`config.mk`:
```
export PLATFORM = asap7
export DESIGN_NAME = adder_arbiter
export DESIGN_NICKNAME = d
export VERILOG_FILES = /design/src/rtl/adder_arbiter_pkg.sv /design/src/rtl/adder.sv /design/src/rtl/adder_arbiter_rr_picker.sv /design/src/rtl/adder_arbiter.sv
export SDC_FILE = /design/constraint.sdc
export NUM_CORES = 1
export LEC_CHECK = 0
export CAP_MARGIN = 5
export CORE_MARGIN = 2
export CORE_UTILIZATION = 30
export CORNER = WC
export DETAILED_ROUTE_END_ITERATION = 6
export DONT_BUFFER_PORTS = 1
export SLEW_MARGIN = 20
export SYNTH_ARGS = -nofsm -noshare
export SYNTH_HDL_FRONTEND = slang
export SYNTH_SLANG_ARGS = --single-unit
```
`constraint.sdc`:
```
# times in ps, capacitances in fF
create_clock -name clk -period 963 [get_ports clk]
set_clock_uncertainty 10 [all_clocks]
set_input_delay 48.15 -clock clk [delete_from_list [all_inputs] [get_ports clk]]
set_output_delay 48.15 -clock clk [all_outputs]
set_load 2 [all_outputs]
```
`src/rtl/adder_arbiter_pkg.sv`:
```
// Shared definitions for the adder arbiter slice.
//   arb_state_e     : sequencer states (IDLE=0, CALC=1, RESP=2)
//   ArbDefaultWidth : default operand/sum width of the shared adder
//   carry_out/signed_ovf : flag helpers used when ADDER_ARB_FLAGS_EN is defined
package adder_arbiter_pkg;

  typedef enum logic [1:0] {
    ArbIdle = 2'd0,
    ArbCalc = 2'd1,
    ArbResp = 2'd2
  } arb_state_e;

  localparam int unsigned ArbDefaultWidth = 16;

  // Unsigned carry-out reconstructed from the operand and sum sign bits.
  function automatic logic carry_out(input logic a_msb, input logic b_msb, input logic s_msb);
    return (a_msb & b_msb) | ((a_msb | b_msb) & ~s_msb);
  endfunction

  // Two's-complement overflow: like-signed operands producing a sum of the other sign.
  function automatic logic signed_ovf(input logic a_msb, input logic b_msb, input logic s_msb);
    return (a_msb == b_msb) & (s_msb != a_msb);
  endfunction

endpackage

```
`src/rtl/adder.sv`:
```
// Shared combinational adder.
//   A, B : operands (WIDTH)
//   sum  : A + B modulo 2^WIDTH (carry discarded)
module adder #(
  parameter int unsigned WIDTH = 16
) (
  input  logic [WIDTH-1:0] A,
  input  logic [WIDTH-1:0] B,
  output logic [WIDTH-1:0] sum
);

  assign sum = A + B;

endmodule

```
`src/rtl/adder_arbiter_rr_picker.sv`:
```
// Combinational round-robin picker.
//   req_i : request vector (NREQ)
//   ptr_i : highest-priority index for this scan (IDW)
//   gnt_o : one-hot grant of the first requester at or after ptr_i, wrapping (NREQ)
//   idx_o : encoded index of the granted requester (IDW)
//   any_o : at least one request present
module adder_arbiter_rr_picker #(
  parameter int unsigned NREQ = 4,
  parameter int unsigned IDW  = 2
) (
  input  logic [NREQ-1:0] req_i,
  input  logic [IDW-1:0]  ptr_i,
  output logic [NREQ-1:0] gnt_o,
  output logic [IDW-1:0]  idx_o,
  output logic            any_o
);

  int unsigned cand;

  always_comb begin
    gnt_o = '0;
    idx_o = '0;
    any_o = 1'b0;
    cand  = 0;
    for (int unsigned k = 0; k < NREQ; k++) begin
      cand = (32'(ptr_i) + k) % NREQ;
      if (!any_o && req_i[cand]) begin
        any_o       = 1'b1;
        gnt_o[cand] = 1'b1;
        idx_o       = IDW'(cand);
      end
    end
  end

endmodule

```
`src/rtl/adder_arbiter.sv`:
```
// Round-robin arbiter/sequencer sharing one adder between NREQ requesters.
// One operation in flight at a time: IDLE (grant + capture) -> CALC (register sum)
// -> RESP (hold result until resp_ready).
//   clk, rst            : clock, synchronous active-high reset
//   req_valid/req_ready : per-requester handshake; req_ready is a one-hot pulse in IDLE
//   req_a, req_b        : packed operands, requester i at [i*WIDTH +: WIDTH]
//   resp_valid/ready    : result handshake
//   resp_id, resp_sum   : owner index and registered A+B
//   busy                : state is not IDLE
// Optional: define ADDER_ARB_FLAGS_EN to add resp_carry and resp_ovf outputs.
// NREQ must be 2..8 and 2**IDW >= NREQ.
module adder_arbiter
  import adder_arbiter_pkg::*;
#(
  parameter int unsigned NREQ  = 4,
  parameter int unsigned WIDTH = ArbDefaultWidth,
  parameter int unsigned IDW   = 2
) (
  input  logic                  clk,
  input  logic                  rst,
  input  logic [NREQ-1:0]       req_valid,
  output logic [NREQ-1:0]       req_ready,
  input  logic [NREQ*WIDTH-1:0] req_a,
  input  logic [NREQ*WIDTH-1:0] req_b,
  output logic                  resp_valid,
  input  logic                  resp_ready,
  output logic [IDW-1:0]        resp_id,
  output logic [WIDTH-1:0]      resp_sum,
`ifdef ADDER_ARB_FLAGS_EN
  output logic                  resp_carry,
  output logic                  resp_ovf,
`endif
  output logic                  busy
);

  arb_state_e       state_q, state_d;
  logic [IDW-1:0]   rr_ptr_q, rr_ptr_d;
  logic [IDW-1:0]   id_q, id_d;
  logic [WIDTH-1:0] op_a_q, op_a_d;
  logic [WIDTH-1:0] op_b_q, op_b_d;
  logic             resp_valid_q, resp_valid_d;
  logic [IDW-1:0]   resp_id_q, resp_id_d;
  logic [WIDTH-1:0] resp_sum_q, resp_sum_d;
`ifdef ADDER_ARB_FLAGS_EN
  logic             resp_carry_q, resp_carry_d;
  logic             resp_ovf_q, resp_ovf_d;
`endif

  logic [NREQ-1:0]  gnt;
  logic [IDW-1:0]   win_idx;
  logic             any_req;
  logic [WIDTH-1:0] add_sum;

  adder_arbiter_rr_picker #(
    .NREQ (NREQ),
    .IDW  (IDW)
  ) u_picker (
    .req_i (req_valid),
    .ptr_i (rr_ptr_q),
    .gnt_o (gnt),
    .idx_o (win_idx),
    .any_o (any_req)
  );

  adder #(
    .WIDTH (WIDTH)
  ) u_adder (
    .A   (op_a_q),
    .B   (op_b_q),
    .sum (add_sum)
  );

  always_comb begin
    state_d      = state_q;
    rr_ptr_d     = rr_ptr_q;
    id_d         = id_q;
    op_a_d       = op_a_q;
    op_b_d       = op_b_q;
    resp_valid_d = resp_valid_q;
    resp_id_d    = resp_id_q;
    resp_sum_d   = resp_sum_q;
`ifdef ADDER_ARB_FLAGS_EN
    resp_carry_d = resp_carry_q;
    resp_ovf_d   = resp_ovf_q;
`endif
    unique case (state_q)
      ArbIdle: begin
        if (any_req) begin
          op_a_d   = req_a[32'(win_idx) * WIDTH +: WIDTH];
          op_b_d   = req_b[32'(win_idx) * WIDTH +: WIDTH];
          id_d     = win_idx;
          rr_ptr_d = (win_idx == IDW'(NREQ - 1)) ? '0 : win_idx + IDW'(1);
          state_d  = ArbCalc;
        end
      end
      ArbCalc: begin
        resp_sum_d   = add_sum;
        resp_id_d    = id_q;
        resp_valid_d = 1'b1;
`ifdef ADDER_ARB_FLAGS_EN
        resp_carry_d = carry_out(op_a_q[WIDTH-1], op_b_q[WIDTH-1], add_sum[WIDTH-1]);
        resp_ovf_d   = signed_ovf(op_a_q[WIDTH-1], op_b_q[WIDTH-1], add_sum[WIDTH-1]);
`endif
        state_d      = ArbResp;
      end
      ArbResp: begin
        if (resp_ready) begin
          resp_valid_d = 1'b0;
          state_d      = ArbIdle;
        end
      end
      default: state_d = ArbIdle;
    endcase
  end

  always_ff @(posedge clk) begin
    if (rst) begin
      state_q      <= ArbIdle;
      rr_ptr_q     <= '0;
      id_q         <= '0;
      op_a_q       <= '0;
      op_b_q       <= '0;
      resp_valid_q <= 1'b0;
      resp_id_q    <= '0;
      resp_sum_q   <= '0;
`ifdef ADDER_ARB_FLAGS_EN
      resp_carry_q <= 1'b0;
      resp_ovf_q   <= 1'b0;
`endif
    end else begin
      state_q      <= state_d;
      rr_ptr_q     <= rr_ptr_d;
      id_q         <= id_d;
      op_a_q       <= op_a_d;
      op_b_q       <= op_b_d;
      resp_valid_q <= resp_valid_d;
      resp_id_q    <= resp_id_d;
      resp_sum_q   <= resp_sum_d;
`ifdef ADDER_ARB_FLAGS_EN
      resp_carry_q <= resp_carry_d;
      resp_ovf_q   <= resp_ovf_d;
`endif
    end
  end

  // A grant seen while rst is high would be dropped by the reset edge, so hide it.
  assign req_ready  = (state_q == ArbIdle && !rst) ? gnt : '0;
  assign busy       = (state_q != ArbIdle);
  assign resp_valid = resp_valid_q;
  assign resp_id    = resp_id_q;
  assign resp_sum   = resp_sum_q;
`ifdef ADDER_ARB_FLAGS_EN
  assign resp_carry = resp_carry_q;
  assign resp_ovf   = resp_ovf_q;
`endif

endmodule

```
; After elaboration in Yosys (flattened, before gate mapping)
; Cells that the tools add are included.
[totals]
output_inout_bits = 24
wordCells = 84
reg_bits = 57
inputBits = 135
[op_classes]
addsub = 5
order_cmp = 8
n_eq_ne = 5
n_mux = 35
n_reduce_logical = 18
shifts = 2
bitwise_logic = 3
[ops]
columns = operator, count
row1 = $shiftx A64 B7 Y16, 2
row2 = $mux W4, 5
row3 = $add A16 B16 Y16, 1
row4 = $mux W2, 7
row5 = $mux W1, 13
row6 = $lt A2 B3 Y1 const B, 4
row7 = $or A4 B4 Y4, 3
row8 = $bmux W1 S2, 4
row9 = $demux W1 S2, 4
row10 = $ge A2 B1 Y1 const B, 4
row11 = $logic_and A1 B1 Y1, 8
row12 = $pmux W2 S3, 1
row13 = $reduce_and A2 Y1, 3
row14 = $add A2 B1 Y2 const B, 2
row15 = $add A2 B2 Y2 const B, 2
row16 = $eq A2 B2 Y1 const B, 2
row17 = $logic_not A1 Y1, 4
row18 = $ne A2 B2 Y1 const B, 2
row19 = $reduce_bool A2 Y1, 2
row20 = $eq A2 B1 Y1 const B, 1
row21 = $logic_not A2 Y1, 1
row22 = $pmux W1 S2, 1

; Depth between registers and ports, before layout
[logic_depth]
word_depth = 14
depth_mapped = 9
ltp_nobuf = 8

; Cells and area by module
; A second synthesis with hierarchy kept.
[unflattened]
cells_unflattened = 665
area_unflattened_um2 = 72.623
[by_module_without_submodules]
columns = mod, area_per_inst_um2, seq_area_each_um2, instances, cells_each
row1 = adder_arbiter, 55.871, 16.621, 1, 525
row2 = adder, 12.801, 0.000, 1, 104
row3 = adder_arbiter_rr_picker, 3.951, 0.000, 1, 36

; Least setup slack after synthesis
; No wires, ideal clock.
[synth_timing]
path_kind = register -> register
from = reg op_b_q[1]
to = reg resp_sum_q[10], in the netlist resp_sum[10]
required_ps = 945.1
t_arrival_ps = 479.4
stages_incl_launch_ff = 10
slack_ps = 465.7
setup_ps = 7.9
path_buffers = 1
path_cell_list = DFFHQNx1 > INVx1 > FAx1 > MAJx2 > OA211x2 > OA31x2 > OA21x2 > XNOR2x1 > OA211x2 > BUFx6f
[synth_between]
elab_chain_cells = 1
[synth_lines]
columns = item, line
row1 = "start, declared", adder_arbiter.sv:40  ; logic [WIDTH-1:0] op_b_q, op_b_d;
row2 = "start signal, assigned", adder_arbiter.sv:135  ; op_b_q <= op_b_d;
row3 = $add A16 B16 Y16, adder.sv:12  ; assign sum = A + B;
row4 = "end signal, assigned", adder_arbiter.sv:138  ; resp_sum_q <= resp_sum_d;
row5 = "end, declared", adder_arbiter.sv:43  ; logic [WIDTH-1:0] resp_sum_q, resp_sum_d;
; No other way between the ends.
; A chain may end at the register's enable or synchronous reset.

; Worst setup path in the final report
[layout_timing]
from = reg rr_ptr_q[0]
to = out req_ready[2]
[layout_between]
elab_chain_cells = 13
[layout_lines]
columns = item, line
row1 = "start, declared", adder_arbiter.sv:37  ; logic [IDW-1:0] rr_ptr_q, rr_ptr_d;
row2 = "start signal, assigned", adder_arbiter.sv:132  ; rr_ptr_q <= rr_ptr_d;
row3 = branches (longest 11 deep; another with $lt A2 B3 Y1), -
row4 = $mux W4 *, adder_arbiter_rr_picker.sv:27  ; if (!any_o && req_i[cand]) begin
row5 = $mux W4 *, adder_arbiter.sv:147  ; assign req_ready = (state_q == ArbIdle && !rst) ? gnt : '0;
row6 = "end, declared", adder_arbiter.sv:22  ; output logic [NREQ-1:0] req_ready,
; Every way passes the cells marked *. The select of a mux whose other input is x is not followed.

==> results.yml <==
status:
  status: "finished, final reports clean"
synthesis:
  synth_area_leaders: "DFFHQNx1 (23%), AND2x2 (11%), OA211x2 (9.7%), BUFx2 (6.4%), AO21x1 (4.6%)"
  synth_top_area_share_pct: 23.5
  yosysSeqAreaShare_pct: 23.5
  synthesis.nets: 744
  netlist_area_um2: 70.9
  synth_cell_types: 40
  syn_area_per_cell_um2: 0.117
  syn_inst: 608
  ys_ff_latch: 57
  yosysWarnings: 1
  yosys.area.top_type: "DFFHQNx1"
global_routing:
  gr-max-usage-layer: "M2"
  grt_use_m4_pct: 4.46
  use_m2_pct: 12.4
  grt_overflow: 0
  grt_pass1_wl_um: 2830
  grt_start_max_net_pins: 53
  globalRoutem3Util_pct: 10.8
  grt_pass1_vias: 4886
  track_usage_pct: 6.17
floorplan:
  fp-row-count: 56
  die_w_um: 19.4
  coreArea_um2: 231
  io_pins: 159
  dieHeight_um: 19.4
  die_area_um2: 375
  start_util_pct: 30.7
timing:
  relSlewSlack_pct: 32.4
  hold_viol_final: 0
  period_share_pct: 72.3
  fin_setup_tns_ps: 0
  fin_crit_ps: 697
  finalSetupViolations: 0
  tightest_slew_ps: 216
  fmaxAchievable_ghz: 1.44
  rsz0062_at_grt: "no"
  maxSlewViolCount: 0
worst_setup_path:
  cp-end-kind: "output pin"
  crit_chain: "AOI221x1 -> OAI21x1 -> BUFx3 -> AND3x1"
  crit_path_start_kind: "register"
  worstPathArrival_ps: 638
  required_ps: 905
  critical_path_class: "reg -> out"
  critPathMaxFanout: 52
  max_stage_delay_ps: 114
  cp_slowest_cell: "BUFx3"
place:
  place_area_um2: 68.5
  numPortBuffers: 0
  place_congestion: 0.574
  dp_hpwl_um: 1580
cells_and_area:
  fillers: 1074
  postLayoutCellArea_um2: 70.7
  multi_input_area_um2: 46.0
  final_cell_mix: "AND2x2 (92), OA211x2 (59), DFFHQNx1 (57)"
  n_antenna_cell: 0
  layout-drive-gt1-share_pct: 44.5
  regArea_um2: 16.6
  final_common_cell: "AND2x2"
  nets: 692
  synthToLayoutAreaGrowth_pct: -0.308
detailed_routing:
  via_count: 5244
  viasPerCell: 7.84
  routed_wl_um: 1960
  drt_pass1_iterations: 4
  antenna_left: 0
  drtIter0Drc: 136
  drc: 0
  post_drt_wl_per_cell_um: 2.94
clock_network:
  insertion_delay_ps: 91
  cts_buffers: 9
  cts.htree.levels: 3
  cts_num_sinks: 57
  cts.clk_slew.worst_paths_ps: 27
  cts_tree: "done"
  root_buffer: "BUFx4"
  clockBufferDepth: 2
  cts_resized: 0
power_and_ir_drop:
  irDropWorstVdd_mv: 0.708
  power_leakage_uw: 0.829
  power_density_mw_per_mm2: 3140
job:
  cap_viol_max_count: 0
hold_path:
  hp-class: "in -> reg"
==> per-stage QoR <==
stage,worst slack (ps),util [%],std cells,power (uW),hold slack [ps]
finish,266,30.6,669,222,3.77
global route,233,30.6,669,231,1.83
CTS,275,30.4,667,222,0.292
detailed placement,347,29.7,650,184,36.0
global placement,363,29.7,650,183,35.6
floorplan,466,-,608,182,56.1
==> power by group <==
part           internal (uW)  switching [uW]  leakage (uW)
registers               69.9            12.8         0.157
logic                   53.3            47.5         0.649
clock network           19.4            18.4        0.0229
==> critical path: cells and delay by family, from the launching register on <==
kind / cells / cell delay, ps
AND/OR/NAND/NOR: 1 / 79
AO/OA/AOI/OAI: 2 / 212
flip-flops: 1 / 111
buffers and inverters: 1 / 114
==> cells in the mapped netlist <==
cell type	count
AO221x1	2
AND3x1	10
XNOR2x2	7
NOR2x1	27
AND2x2	92
AOI21x1	3
AOI211x1	10
AND5x1	1
BUFx2	62
AND4x1	4
AO32x1	13
BUFx3	6
OA211x2	59
DFFHQNx1	57
NAND3x1	2
AO211x2	3
AO21x1	37
AOI221x1	2
OAI22x1	3
NOR3x1	1
OA22x2	1
INVx1	49
MAJx2	9
OA31x2	3
OR3x1	31
OR2x4	1
XOR2x1	1
BUFx4f	2
NAND2x1	23
OR4x1	2
INVx2	2
OA21x2	27
FAx1	1
AO22x1	20
OAI21x1	7
OR2x2	4
BUFx6f	5
AND3x2	1
XNOR2x1	4
XOR2x2	14
==> state kept, by name (all words and copies together), names as in the netlist <==
| register | cells |
|---|---|
| rr_ptr_q | 2 |
| resp_id | 2 |
| id_q | 2 |
| resp_sum | 16 |
| op_a_q | 16 |
| resp_valid | 1 |
| state_q | 2 |
| op_b_q | 16 |
==> cell type report <==
cell class              instances  share of cell area [%]
clock buffers                  12                    1.92
inverters                      51                    3.22
multi-input cells             425                    65.1
flip-flops and latches         57                    23.5
well taps                     112                    4.62
repair buffers                 12                    1.63
==> per-layer routing <==
layer / share of wire, % / routed length (um) / vias to the layer above
M4: 15 / 302 / 111
M3: 41 / 813 / 431
M1: - / - / 1977
M2: 35 / 680 / 2725
M6: 0 / 0 / 0
M7: 0 / 0 / -
M5: 8.6 / 168 / 0
==> path summary, 6_finish.rpt <==
path | to | slack [ps] | from | cells past startpoint
setup / recovery | req_ready[2] | 266 | rr_ptr_q[0] | 4
hold / removal | op_b_q[15] | 4 | req_valid[3] | 2
setup reg to reg | op_a_q[4] | 333 | rr_ptr_q[0] | 6
hold reg to reg | resp_sum[11] | 90 | resp_sum[11] | 2
==> timing repair <==
item	4_1_cts	5_1_grt
hold endpoints to repair	21	0
setup buffers	0	0
hold buffers	5	0
==> kinds of logic (layout without fill, tap and decap cells) <==
family          after synthesis  count (layout)  share of synthesized area (%)
compound gates              190             190                           31.8
xor+xnor                     26              26                           5.99
fa+ha+maj                    10              10                           1.95
buf+inv                     126              75                           11.7
flops                        57              57                           23.5
simple gates                199             199                           25.1
Power figures use the tool's default switching activity.
